<file path="config.mk">
export PLATFORM = asap7
export DESIGN_NAME = eth_wb_cfg_arbiter_flat
export DESIGN_NICKNAME = d
export VERILOG_FILES = /design/src/rtl/eth_wb_cfg_arbiter_if.sv /design/src/rtl/eth_wb_cfg_arbiter.sv /design/src/flat_wrapper.sv
export SDC_FILE = /design/constraint.sdc
export NUM_CORES = 1
export LEC_CHECK = 0
export ABC_AREA = 1
export BUFFER_PORTS_ARGS = -buffer_cell BUFx2_ASAP7_75t_R
export CORE_ASPECT_RATIO = 1.4
export CORE_MARGIN = 2
export CORE_UTILIZATION = 40
export CORNER = BC
export CTS_BUF_LIST = BUFx8_ASAP7_75t_R
export DETAILED_ROUTE_END_ITERATION = 12
export PLACE_DENSITY = 0.66
export SETUP_SLACK_MARGIN = 30.0
export SYNTH_ARGS = -nofsm -noshare
export SYNTH_HDL_FRONTEND = slang
export SYNTH_SLANG_ARGS = --single-unit
</file>
<file path="constraint.sdc">
# times in ps, capacitances in fF
create_clock -name wb_clk_i -period 590 [get_ports wb_clk_i]
set_input_delay 147.5 -clock wb_clk_i [delete_from_list [all_inputs] [get_ports wb_clk_i]]
set_output_delay 147.5 -clock wb_clk_i [all_outputs]
set_load 10 [all_outputs]
</file>
<file path="src/rtl/eth_wb_cfg_arbiter_if.sv">
// ---------------------------------------------------------------------------
// eth_wb_cfg_arbiter_if
// Bundles the requester-side handshake and the Wishbone master bus of the
// Ethernet MAC register-port arbiter.
//   master modport : the arbiter (samples requests and WB read data, drives
//                    grant/done/err/rdata and the WB master signals)
//   slave modport  : the environment (requesters plus the WB slave)
// Requester-side signals:
//   req_i, req_we_i          per-requester request and write enable
//   req_adr_i, req_dat_i     packed per-requester address / write data,
//                            requester i at [i*W +: W]
//   gnt_o, done_o, err_o     one-hot owner, completion pulse, timeout pulse
//   rdata_o                  last read data, held until the next completion
// Wishbone-side signals:
//   wb_adr_o, wb_dat_o, wb_we_o, wb_cyc_o, wb_stb_o, wb_dat_i, wb_ack_i
// ---------------------------------------------------------------------------
interface eth_wb_cfg_arbiter_if #(
    parameter int NUM_REQ = 2,
    parameter int ADDR_W  = 8,
    parameter int DATA_W  = 32
);
    logic [NUM_REQ-1:0]        req_i;
    logic [NUM_REQ-1:0]        req_we_i;
    logic [NUM_REQ*ADDR_W-1:0] req_adr_i;
    logic [NUM_REQ*DATA_W-1:0] req_dat_i;
    logic [NUM_REQ-1:0]        gnt_o;
    logic [NUM_REQ-1:0]        done_o;
    logic [NUM_REQ-1:0]        err_o;
    logic [DATA_W-1:0]         rdata_o;

    logic [ADDR_W-1:0]         wb_adr_o;
    logic [DATA_W-1:0]         wb_dat_o;
    logic                      wb_we_o;
    logic                      wb_cyc_o;
    logic                      wb_stb_o;
    logic [DATA_W-1:0]         wb_dat_i;
    logic                      wb_ack_i;

    modport master (
        input  req_i, req_we_i, req_adr_i, req_dat_i, wb_dat_i, wb_ack_i,
        output gnt_o, done_o, err_o, rdata_o,
               wb_adr_o, wb_dat_o, wb_we_o, wb_cyc_o, wb_stb_o
    );

    modport slave (
        output req_i, req_we_i, req_adr_i, req_dat_i, wb_dat_i, wb_ack_i,
        input  gnt_o, done_o, err_o, rdata_o,
               wb_adr_o, wb_dat_o, wb_we_o, wb_cyc_o, wb_stb_o
    );
endinterface

</file>
<file path="src/rtl/eth_wb_cfg_arbiter.sv">
// ---------------------------------------------------------------------------
// eth_wb_cfg_arbiter
// Round-robin arbiter and single-beat Wishbone master sequencer for the
// Ethernet MAC register port. NUM_REQ requesters share one WB slave; one
// transaction runs at a time, a slave that never acks is aborted after
// TIMEOUT bus cycles, and read data is returned to the owner.
// Ports:
//   wb_clk_i   clock, all logic on the rising edge
//   wb_rst_i   synchronous active-low reset
//   bus        eth_wb_cfg_arbiter_if.master (requests, grant/done/err,
//              read data, WB master signals); every output is registered
// Sequence: IDLE -> BUS -> DONE -> IDLE. gnt_o is held from the grant edge
// through the DONE cycle; done_o/err_o are high for the DONE cycle only.
// ---------------------------------------------------------------------------
module eth_wb_cfg_arbiter #(
    parameter int NUM_REQ = 2,
    parameter int ADDR_W  = 8,
    parameter int DATA_W  = 32,
    parameter int TIMEOUT = 16
) (
    input  logic                 wb_clk_i,
    input  logic                 wb_rst_i,
    eth_wb_cfg_arbiter_if.master bus
);

    localparam int IDX_W = (NUM_REQ > 1) ? $clog2(NUM_REQ) : 1;
    localparam int CNT_W = $clog2(TIMEOUT + 1);

    // The counter is compared before it increments, so the abort fires on
    // the edge that would take it to TIMEOUT: cyc is high for TIMEOUT cycles.
    localparam logic [CNT_W-1:0] CNT_LAST = CNT_W'(TIMEOUT - 1);
    localparam logic [IDX_W-1:0] IDX_LAST = IDX_W'(NUM_REQ - 1);

    typedef enum logic [1:0] {
        ST_IDLE = 2'd0,
        ST_BUS  = 2'd1,
        ST_DONE = 2'd2
    } state_t;

    state_t              state_r;
    logic [IDX_W-1:0]    rr_r;
    logic [IDX_W-1:0]    owner_r;
    logic [CNT_W-1:0]    cnt_r;
    logic [NUM_REQ-1:0]  gnt_r;
    logic [NUM_REQ-1:0]  done_r;
    logic [NUM_REQ-1:0]  err_r;
    logic [DATA_W-1:0]   rdata_r;
    logic [ADDR_W-1:0]   adr_r;
    logic [DATA_W-1:0]   dat_r;
    logic                we_r;
    logic                cyc_r;

    logic                pick_vld_s;
    logic [IDX_W-1:0]    pick_idx_s;

    // Requester index base+offs modulo NUM_REQ; both operands are below
    // NUM_REQ, so one conditional subtract is enough.
    function automatic logic [IDX_W-1:0] wrap_idx(input logic [IDX_W-1:0] base,
                                                  input int offs);
        int sum;
        sum = int'(base) + offs;
        if (sum >= NUM_REQ) begin
            sum = sum - NUM_REQ;
        end else begin
            sum = sum;
        end
        return IDX_W'(sum);
    endfunction

    function automatic logic [NUM_REQ-1:0] onehot(input logic [IDX_W-1:0] idx);
        logic [NUM_REQ-1:0] v;
        v      = '0;
        v[idx] = 1'b1;
        return v;
    endfunction

    function automatic logic [IDX_W-1:0] next_ptr(input logic [IDX_W-1:0] idx);
        return (idx == IDX_LAST) ? '0 : idx + IDX_W'(1);
    endfunction

    // Round-robin pick: scanning offsets from the far end down lets the
    // requester closest to the pointer overwrite any later candidate.
    always_comb begin
        pick_vld_s = 1'b0;
        pick_idx_s = '0;
        for (int k = NUM_REQ - 1; k >= 0; k--) begin
            if (bus.req_i[wrap_idx(rr_r, k)]) begin
                pick_vld_s = 1'b1;
                pick_idx_s = wrap_idx(rr_r, k);
            end else begin
                pick_vld_s = pick_vld_s;
            end
        end
    end

    // Transaction sequencer: grant, run the WB cycle, complete or abort,
    // then advance the round-robin pointer past the owner.
    always_ff @(posedge wb_clk_i) begin
        if (!wb_rst_i) begin
            state_r <= ST_IDLE;
            rr_r    <= '0;
            owner_r <= '0;
            cnt_r   <= '0;
            gnt_r   <= '0;
            done_r  <= '0;
            err_r   <= '0;
            rdata_r <= '0;
            adr_r   <= '0;
            dat_r   <= '0;
            we_r    <= 1'b0;
            cyc_r   <= 1'b0;
        end else begin
            case (state_r)
                ST_IDLE: begin
                    if (pick_vld_s) begin
                        owner_r <= pick_idx_s;
                        gnt_r   <= onehot(pick_idx_s);
                        adr_r   <= bus.req_adr_i[pick_idx_s*ADDR_W +: ADDR_W];
                        dat_r   <= bus.req_dat_i[pick_idx_s*DATA_W +: DATA_W];
                        we_r    <= bus.req_we_i[pick_idx_s];
                        cyc_r   <= 1'b1;
                        cnt_r   <= '0;
                        state_r <= ST_BUS;
                    end else begin
                        state_r <= ST_IDLE;
                    end
                end

                ST_BUS: begin
                    // Ack is tested first so that an ack on the last allowed
                    // cycle completes normally instead of aborting.
                    if (bus.wb_ack_i) begin
                        if (!we_r) begin
                            rdata_r <= bus.wb_dat_i;
                        end else begin
                            rdata_r <= rdata_r;
                        end
                        done_r  <= onehot(owner_r);
                        err_r   <= '0;
                        cyc_r   <= 1'b0;
                        adr_r   <= '0;
                        dat_r   <= '0;
                        we_r    <= 1'b0;
                        state_r <= ST_DONE;
                    end else if (cnt_r == CNT_LAST) begin
                        rdata_r <= '0;
                        done_r  <= onehot(owner_r);
                        err_r   <= onehot(owner_r);
                        cnt_r   <= cnt_r + CNT_W'(1);
                        cyc_r   <= 1'b0;
                        adr_r   <= '0;
                        dat_r   <= '0;
                        we_r    <= 1'b0;
                        state_r <= ST_DONE;
                    end else begin
                        cnt_r   <= cnt_r + CNT_W'(1);
                        state_r <= ST_BUS;
                    end
                end

                ST_DONE: begin
                    rr_r    <= next_ptr(owner_r);
                    gnt_r   <= '0;
                    done_r  <= '0;
                    err_r   <= '0;
                    state_r <= ST_IDLE;
                end

                default: begin
                    gnt_r   <= '0;
                    done_r  <= '0;
                    err_r   <= '0;
                    cyc_r   <= 1'b0;
                    adr_r   <= '0;
                    dat_r   <= '0;
                    we_r    <= 1'b0;
                    cnt_r   <= '0;
                    state_r <= ST_IDLE;
                end
            endcase
        end
    end

    assign bus.gnt_o    = gnt_r;
    assign bus.done_o   = done_r;
    assign bus.err_o    = err_r;
    assign bus.rdata_o  = rdata_r;
    assign bus.wb_adr_o = adr_r;
    assign bus.wb_dat_o = dat_r;
    assign bus.wb_we_o  = we_r;
    assign bus.wb_cyc_o = cyc_r;
    assign bus.wb_stb_o = cyc_r;

endmodule

</file>
<file path="src/flat_wrapper.sv">
// flat-port wrapper written by rule: the top's interface ports become plain ports
module eth_wb_cfg_arbiter_flat 
#(
    parameter int NUM_REQ = 2,
    parameter int ADDR_W  = 8,
    parameter int DATA_W  = 32,
    parameter int TIMEOUT = 16
)
  (wb_clk_i, wb_rst_i, bus_req_i, bus_req_we_i, bus_req_adr_i, bus_req_dat_i, bus_wb_dat_i, bus_wb_ack_i, bus_gnt_o, bus_done_o, bus_err_o, bus_rdata_o, bus_wb_adr_o, bus_wb_dat_o, bus_wb_we_o, bus_wb_cyc_o, bus_wb_stb_o);
  eth_wb_cfg_arbiter_if #(.NUM_REQ(NUM_REQ), .ADDR_W(ADDR_W), .DATA_W(DATA_W)) bus_i ();
  input  logic wb_clk_i;
  input  logic wb_rst_i;
  input wire logic [$bits(bus_i.req_i)-1:0] bus_req_i;
  input wire logic [$bits(bus_i.req_we_i)-1:0] bus_req_we_i;
  input wire logic [$bits(bus_i.req_adr_i)-1:0] bus_req_adr_i;
  input wire logic [$bits(bus_i.req_dat_i)-1:0] bus_req_dat_i;
  input wire logic [$bits(bus_i.wb_dat_i)-1:0] bus_wb_dat_i;
  input wire logic [$bits(bus_i.wb_ack_i)-1:0] bus_wb_ack_i;
  output wire logic [$bits(bus_i.gnt_o)-1:0] bus_gnt_o;
  output wire logic [$bits(bus_i.done_o)-1:0] bus_done_o;
  output wire logic [$bits(bus_i.err_o)-1:0] bus_err_o;
  output wire logic [$bits(bus_i.rdata_o)-1:0] bus_rdata_o;
  output wire logic [$bits(bus_i.wb_adr_o)-1:0] bus_wb_adr_o;
  output wire logic [$bits(bus_i.wb_dat_o)-1:0] bus_wb_dat_o;
  output wire logic [$bits(bus_i.wb_we_o)-1:0] bus_wb_we_o;
  output wire logic [$bits(bus_i.wb_cyc_o)-1:0] bus_wb_cyc_o;
  output wire logic [$bits(bus_i.wb_stb_o)-1:0] bus_wb_stb_o;
  assign bus_i.req_i = bus_req_i;
  assign bus_i.req_we_i = bus_req_we_i;
  assign bus_i.req_adr_i = bus_req_adr_i;
  assign bus_i.req_dat_i = bus_req_dat_i;
  assign bus_i.wb_dat_i = bus_wb_dat_i;
  assign bus_i.wb_ack_i = bus_wb_ack_i;
  assign bus_gnt_o = bus_i.gnt_o;
  assign bus_done_o = bus_i.done_o;
  assign bus_err_o = bus_i.err_o;
  assign bus_rdata_o = bus_i.rdata_o;
  assign bus_wb_adr_o = bus_i.wb_adr_o;
  assign bus_wb_dat_o = bus_i.wb_dat_o;
  assign bus_wb_we_o = bus_i.wb_we_o;
  assign bus_wb_cyc_o = bus_i.wb_cyc_o;
  assign bus_wb_stb_o = bus_i.wb_stb_o;
  eth_wb_cfg_arbiter #(.NUM_REQ(NUM_REQ), .ADDR_W(ADDR_W), .DATA_W(DATA_W), .TIMEOUT(TIMEOUT)) u_core (.wb_clk_i(wb_clk_i), .wb_rst_i(wb_rst_i), .bus(bus_i));
endmodule
</file>
==> impl_results.md, run 1 <==
- Cell Rows: 61
- Port bufs: just under 200
- GR Util M3: around an eighth
- RSZ-0062 raised after global routing: false
- Gate power share: 39.4%
- Vias in the first global route: 5362
- 1st-iter DRT viols: 75
- Seq/Total Area, Yosys: 31.8%
- WL M4: 250 um
- Post-Syn Nets: 801
- Placement Cell Area: around 96 um2
- Mean Syn Cell Area: 0.119 um2
- First-pass GRT wire length: 2830 um
- Reg power frac: about two fifths
- WHS: 44.9 ps
- Crit path buffers/inverters: 1
- Internal Pwr Total: 428 uW
- Ant diodes: 0
- Most used routing layer: M2
- Crit end category: flop
- Drt first pass iters: 4
- TritonCTS buffer count: 9
- Share of cells above drive strength 1: 31.3%
- Final design utilization: 49.8%
- Crit-path max cell delay: 63 ps
- Relative slew slack: 28.7%
- Worst Skew: 2.38 ps
- Maxcap violations: 0
- Nets: 968
- Hold_buf cts: 0
- Slowest cell on crit path: BUFx2
- Clk network pwr share: 22.6%
- GP Congestion: about 0.54
- Die width: 16.1 um
- Detailed-route via count: approximately 5600
- Footprint of the multi-input gates: 47.4 um2
- F_max: around 2600 MHz
- Most common cell after layout, fill and taps aside: BUFx2
- All-Layer GR Usage: 6.61%
- Post-synth cell types: 22
- Top cell by count, worst path: NOR2x1
- Detail Route M3 WL: 770 um
- Reg clk slew, reported paths: 13 ps
- Area share of and/or/nand/nor cells after synthesis: 36.9%
- DP HPWL: 1430 um
- H-tree lvl count: 3
- Postcts setup bufs: 0
- CP max FO: roughly 40
- Initial Utilization: about two fifths
- Std-Cell Core Area: 197 um2
- Leak: between 0.05 and 0.06 uW
- Post-CTS resize count: 0
- Fillers: 1093
- Fin area: 98.3 um2
- Startpoint Class: primary input
- FF-to-FF setup slack: 306 ps
- M2 GRT Util: between 10% and 20%
- Largest family of logic cells by synthesized area: simple AND/OR/NAND/NOR gates
- Most frequent cells in the layout: BUFx2, NOR2x1, INVx1
- M4 usage: around 4.5%
- # DRC: 0
- Clock Latency Late Sink: between 40 and 50 ps
- Xor/xnor share of the synthesized area: 0.197%
- Worst hold start: u_core.bus.err_o[1]$_SDFFE_PN0P_
- FF/Latch Area: around 26 um2
- Final Max Slew Viols: 0
- Slew @ Worst Pin: 228 ps
- Peak supply drop: 1.90 mV
- Synth warn: 1
- Largest net degree at the start of global routing: 65
- Setup Crit Path Kind: in2reg
- DR vias/cell: approximately 5.8
- RR Startpoint: u_core.state_r[1]$_SDFF_PN0_
- Final hold vios: 0
- CTS tree: built
- Synthesized flop and latch total: between 80 and 90
- Switch Pwr: 272 uW
- Die Height: roughly 21 um
- Worst Hold Class: reg2reg
- Top Family by Delay on Critical Path: simple AND/OR/NAND/NOR gates
- Area Overhead vs Synth: 20.6%
- R2R cell count: 6
- Ports: 200
- Cells after Synth: 682
- RR Endpoint: u_core.bus.wb_adr_o[1]$_SDFFE_PN0P_
- Antenna-violating nets left: 0
- Clock root buffer master: BUFx8
- Switching share of power: between 30% and 40%
- Final setup violation count: 0
- Tcrit/Tclk final: 66.2%
- Die area: 335 um2
- TNS Setup: 0 ps
- WP data required: 628 ps
- Routed length per instance: between 1.5 and 2 um
- Final WL: 1830 um
- GRT overflow: 0
- Max Buffers Root-to-Sink: 2
- Post-synthesis compound-gate area fraction: roughly a fifth
- Crit path time final: 391 ps
- Hold endpoint: u_core.bus.err_o[1]$_SDFFE_PN0P_
- Pwr dens: 7130 nW/um2
- Adder-cell share of the synthesized area: 0%
- Synthesized area: 81.5 um2
- Crit path cell chain: BUFx2, NOR3x1, OAI21x1, NAND2x2, NOR2x1, NOR2x1
- Routed M2 length: 665 um
- Worst path arrival time: 429 ps
- Outcome: finished clean
- Clock sinks: 89
- Worst hold path depth: 3
## through the flow
stage	total power (uW)	setup WS (ps)	instances
floorplan	492	292	682
global placement	550	171	960
detailed placement	551	171	960
CTS	707	220	974
global route	725	196	974
finish	701	199	974
## tightest hold or removal path: cells and delay by family, from the launching register on
| family | cells | cell delay [ps] |
|---|---|---|
| DFF | 1 | 35 |
| buffers and inverters | 1 | 9 |
| AOI/OAI and AO/OA | 2 | 13 |
## registers in the layout, summed over array words and instances (netlist names)
name                 cells
u_core.bus.rdata_o      32
u_core.bus.wb_dat_o     32
u_core.bus.wb_adr_o      8
u_core.cnt_r             5
u_core.bus.done_o        2
u_core.bus.err_o         2
u_core.bus.gnt_o         2
u_core.state_r           2
u_core.bus.wb_cyc_o      1
u_core.bus.wb_we_o       1
u_core.owner_r           1
u_core.rr_r              1
## synth_stat cells (all sizes together)
cell type	instances	share of area (%)
AND4	1	0.13
OA211	1	0.14
OR2	1	0.11
INV	95	5.2
OA21	1	0.13
OAI21	83	12
DFFHQN	89	32
NOR3	1	0.20
NAND3	48	9.4
NOR2	120	13
AO21	7	0.75
AND2	35	3.8
AOI21	56	8.0
XOR2	1	0.20
BUF	49	5.0
AND3	2	0.21
NAND2	92	10
## layer usage
layer | up-vias | part of all wire [%]
M7 | - | 0
M6 | 0 | 0
M1 | 2439 | -
M5 | 0 | 7.7
M3 | 283 | 42
M2 | 2802 | 36
M4 | 103 | 14
## layout make-up
type / count / share of cell area, %
Clock buffer: 10 / 1.78
Clock inverter: 4 / 0.267
Inverter: 95 / 4.27
Multi-Input combinational cell: 449 / 48.3
Sequential cell: 89 / 26.4
Tap cell: 122 / 3.62
Timing Repair Buffer: 205 / 15.4
## power groups by stage
| stage | registers, uW | clock network, uW | logic, uW |
|---|---|---|---|
| after floorplan | 273 | 0 | 219 |
| after global placement | 274 | 0 | 276 |
| after detailed placement | 274 | 0 | 277 |
| after CTS | 267 | 163 | 277 |
| after global routing | 267 | 169 | 288 |
| final | 267 | 158 | 276 |
## worst max path at each step
stage | startpoint | end | slack, ps | cells after the start
finish | bus_wb_ack_i | u_core.bus.wb_we_o$_SDFFE_PN0P_ | 199 | 6
global route | bus_wb_ack_i | u_core.bus.wb_we_o$_SDFFE_PN0P_ | 196 | 6
detailed placement | bus_wb_ack_i | u_core.bus.wb_dat_o[7]$_SDFFE_PN0P_ | 171 | 6
global placement | bus_wb_ack_i | u_core.bus.rdata_o[26]$_SDFFE_PN0P_ | 171 | 7
floorplan | bus_req_i[1] | u_core.bus.wb_adr_o[0]$_SDFFE_PN0P_ | 292 | 8
CTS | bus_wb_ack_i | u_core.bus.rdata_o[16]$_SDFFE_PN0P_ | 220 | 7
## kinds of logic after synthesis
logic type	count (synthesis)
flip-flops	89
buffers and inverters	144
AND/OR/NAND/NOR	300
AO/OA/AOI/OAI	148
XOR/XNOR	1
(Power assumes the default switching activity.)
==> run 2, diff against run 1 <==
==> constraint.sdc (replaced) <==
# times in ps, capacitances in fF
create_clock -name wb_clk_i -period 370 [get_ports wb_clk_i]
set_input_delay 92.5 -clock wb_clk_i [delete_from_list [all_inputs] [get_ports wb_clk_i]]
set_output_delay 92.5 -clock wb_clk_i [all_outputs]
set_load 10 [all_outputs]
==> run 2 against run 1 <==
Against the previous run:
- first-iteration DRC count is 56% higher
- sequential share of layout area is 0.43 points lower
- critical path depth is 1 higher
- global-route usage is 0.094 points higher
- core utilization is 0.82 points higher
- combinational power is 57% higher
- via count is 0.76% higher
- final cell count is 1.0% higher
- clock-buffer cell count is 1 lower
- sequential cell count stayed put
- setup slack worse by 96 ps
- clock power is 78% higher
- critical path type unchanged
==> impl_results.md, run 2 (synthesis gave the netlist of run 1 again) <==
- Reg clk slew, reported paths: 15 ps (+2 ps)
- Clk network pwr share: 24.7% (+2.1 points)
- Nets: 976 (+0.83%)
- Setup Crit Path Kind: in2reg
- Final setup violation count: 0 (unchanged)
- Worst path arrival time: 299 ps (-129 ps)
- Max Buffers Root-to-Sink: 2 (unchanged)
- Post-CTS resize count: 0 (unchanged)
- GP Congestion: 0.542 (-0.11%)
- RR Endpoint: u_core.bus.wb_dat_o[8]$_SDFFE_PN0P_
- Outcome: finished clean
- Routed length per instance: 1.86 um (-0.47%)
- Initial Utilization: 41.3% (unchanged)
- F_max: 3750 MHz
- FF/Latch Area: 26.0 um2 (unchanged)
- Slew @ Worst Pin: 162 ps (-65.8 ps)
- DR vias/cell: 5.76 (-0.26%)
- Startpoint Class: primary input
- First-pass GRT wire length: 2890 um (+1.8%)
- Peak supply drop: 2.77 mV (+46%)
- Clock sinks: 89 (unchanged)
- RSZ-0062 raised after global routing: false
- Ports: 200 (unchanged)
- Die Height: 20.9 um (unchanged)
- Clock root buffer master: BUFx8
- R2R cell count: 7 (+1)
- Final Max Slew Viols: 0 (unchanged)
- Die width: 16.1 um (unchanged)
- Leak: 0.0589 uW (+1.9%)
- Final hold vios: 0 (unchanged)
- TritonCTS buffer count: 9 (unchanged)
- Vias in the first global route: 5431 (+1.3%)
- Internal Pwr Total: 673 uW (+57%)
- Detailed-route via count: 5670 (+0.76%)
- Postcts setup bufs: 0 (unchanged)
- 1st-iter DRT viols: 117 (+56%)
- M4 usage: 4.55% (+0.012 points)
- Hold endpoint: u_core.bus.err_o[1]$_SDFFE_PN0P_
- All-Layer GR Usage: 6.70% (+0.094 points)
- Area Overhead vs Synth: 22.6%
- Ant diodes: 0 (unchanged)
- Most frequent cells in the layout: BUFx2, NOR2x1, INVx1
- Clock Latency Late Sink: 43 ps (about the same)
- Most common cell after layout, fill and taps aside: BUFx2
- Cell Rows: 61 (unchanged)
- Switching share of power: 40.8% (+1.9 points)
- RR Startpoint: u_core.state_r[1]$_SDFF_PN0_
- # DRC: 0 (unchanged)
- Footprint of the multi-input gates: 47.4 um2 (unchanged)
- Fillers: 1075 (-1.6%)
- Maxcap violations: 0 (unchanged)
- GR Util M3: 12.0% (unchanged)
- M2 GRT Util: 13.3% (+0.64 points)
- Pwr dens: 11400 nW/um2 (+60%)
- Worst Hold Class: reg2reg
- Final WL: 1840 um (+0.55%)
- Tcrit/Tclk final: 72.1%
- Post-Layout Cell Count: 984 (+1.0%)
- Share of cells above drive strength 1: 32.3% (+0.91 points)
- CP max FO: 64 (+56%)
- Largest net degree at the start of global routing: 65 (unchanged)
- WP data required: 402 ps (-225 ps)
- FF-to-FF setup slack: 130 ps (-176 ps)
- Hold_buf cts: 0 (unchanged)
- Drt first pass iters: 4 (unchanged)
- Die area: 335 um2 (unchanged)
- Worst hold path depth: 3 (unchanged)
- Std-Cell Core Area: 197 um2 (unchanged)
- H-tree lvl count: 3 (unchanged)
- CTS tree: built
- Worst hold start: u_core.bus.err_o[1]$_SDFFE_PN0P_
- DP HPWL: 1480 um (+3.7%)
- Antenna-violating nets left: 0 (unchanged)
- GRT overflow: 0 (unchanged)
- Final design utilization: 50.6% (+0.82 points)
- TNS Setup: 0 ps (unchanged)
- Gate power share: 38.0% (-1.4 points)
- Port bufs: 199 (unchanged)
- Most used routing layer: M2
- Reg power frac: 37.3% (-0.8 points)
- Crit end category: flop
- Crit path time final: between 200 and 300 ps
- Placed Instances: 968 (+0.83%)
- Relative slew slack: 49.3% (+21 points)
- Worst Skew: 2.75 ps (+0.373 ps)
- Switch Pwr: 464 uW (+70%)
## run 2: cell types whose count changed in the layout (fill, tap and decap cells not counted), sizes merged
cell | before | now
INV | 99 | 100
BUF | 215 | 222
CKINVDC | 0 | 2
## run 2: worst max-delay path by stage
stage | start | endpoint | slack (ps) | cells past startpoint
after floorplan | bus_req_i[1] | u_core.bus.wb_adr_o[0]$_SDFFE_PN0P_ | 127 | 8
after global placement | bus_wb_ack_i | u_core.bus.rdata_o[23]$_SDFFE_PN0P_ | 72 | 7
after detailed placement | bus_wb_ack_i | u_core.bus.rdata_o[29]$_SDFFE_PN0P_ | 72 | 7
after CTS | bus_wb_ack_i | u_core.bus.rdata_o[29]$_SDFFE_PN0P_ | 120 | 7
after global routing | bus_wb_ack_i | u_core.bus.rdata_o[27]$_SDFFE_PN0P_ | 107 | 7
final | bus_wb_ack_i | u_core.bus.rdata_o[25]$_SDFFE_PN0P_ | 103 | 7
## run 2: routing by layer
metal | wire (um) | up-vias
M2 | 681 | 2825
M6 | 0 | 0
M3 | 762 | 286
M4 | 250 | 102
M5 | 140 | 0
M1 | - | 2457
M7 | 0 | -
## run 2: layout make-up
cell class | instances | area share, %
clock inverters | 7 | 1.18
multi-input cells | 449 | 47.5
well taps | 122 | 3.56
inverters | 95 | 4.20
clock buffers | 9 | 1.58
flip-flops and latches | 89 | 26.0
repair buffers | 213 | 16.0
## run 2: metrics by stage
stage | instance area, um2 | hold slack [ps] | power, uW | setup slack, ps
global route | 99.9 | 46.6 | 1180 | 107
floorplan | 81.5 | 44.0 | 784 | 127
CTS | 99.9 | 45.3 | 1150 | 120
global placement | 97.1 | 44.1 | 871 | 71.9
detailed placement | 97.1 | 44.9 | 873 | 71.7
finish | 99.9 | 44.6 | 1140 | 103
## run 2: worst max-delay path, stage by stage
cell     delay (ps)
BUFx2            15
BUFx3            42
NAND3x1          33
OAI21x1          14
BUFx6f           28
AND2x2           34
NOR2x1            8
## run 2: power groups by stage
stage / logic, uW / clock network (uW) / registers, uW
floorplan: 350 / 0 / 435
global placement: 435 / 0 / 437
detailed placement: 436 / 0 / 437
CTS: 436 / 288 / 425
global route: 452 / 298 / 426
finish: 432 / 281 / 425
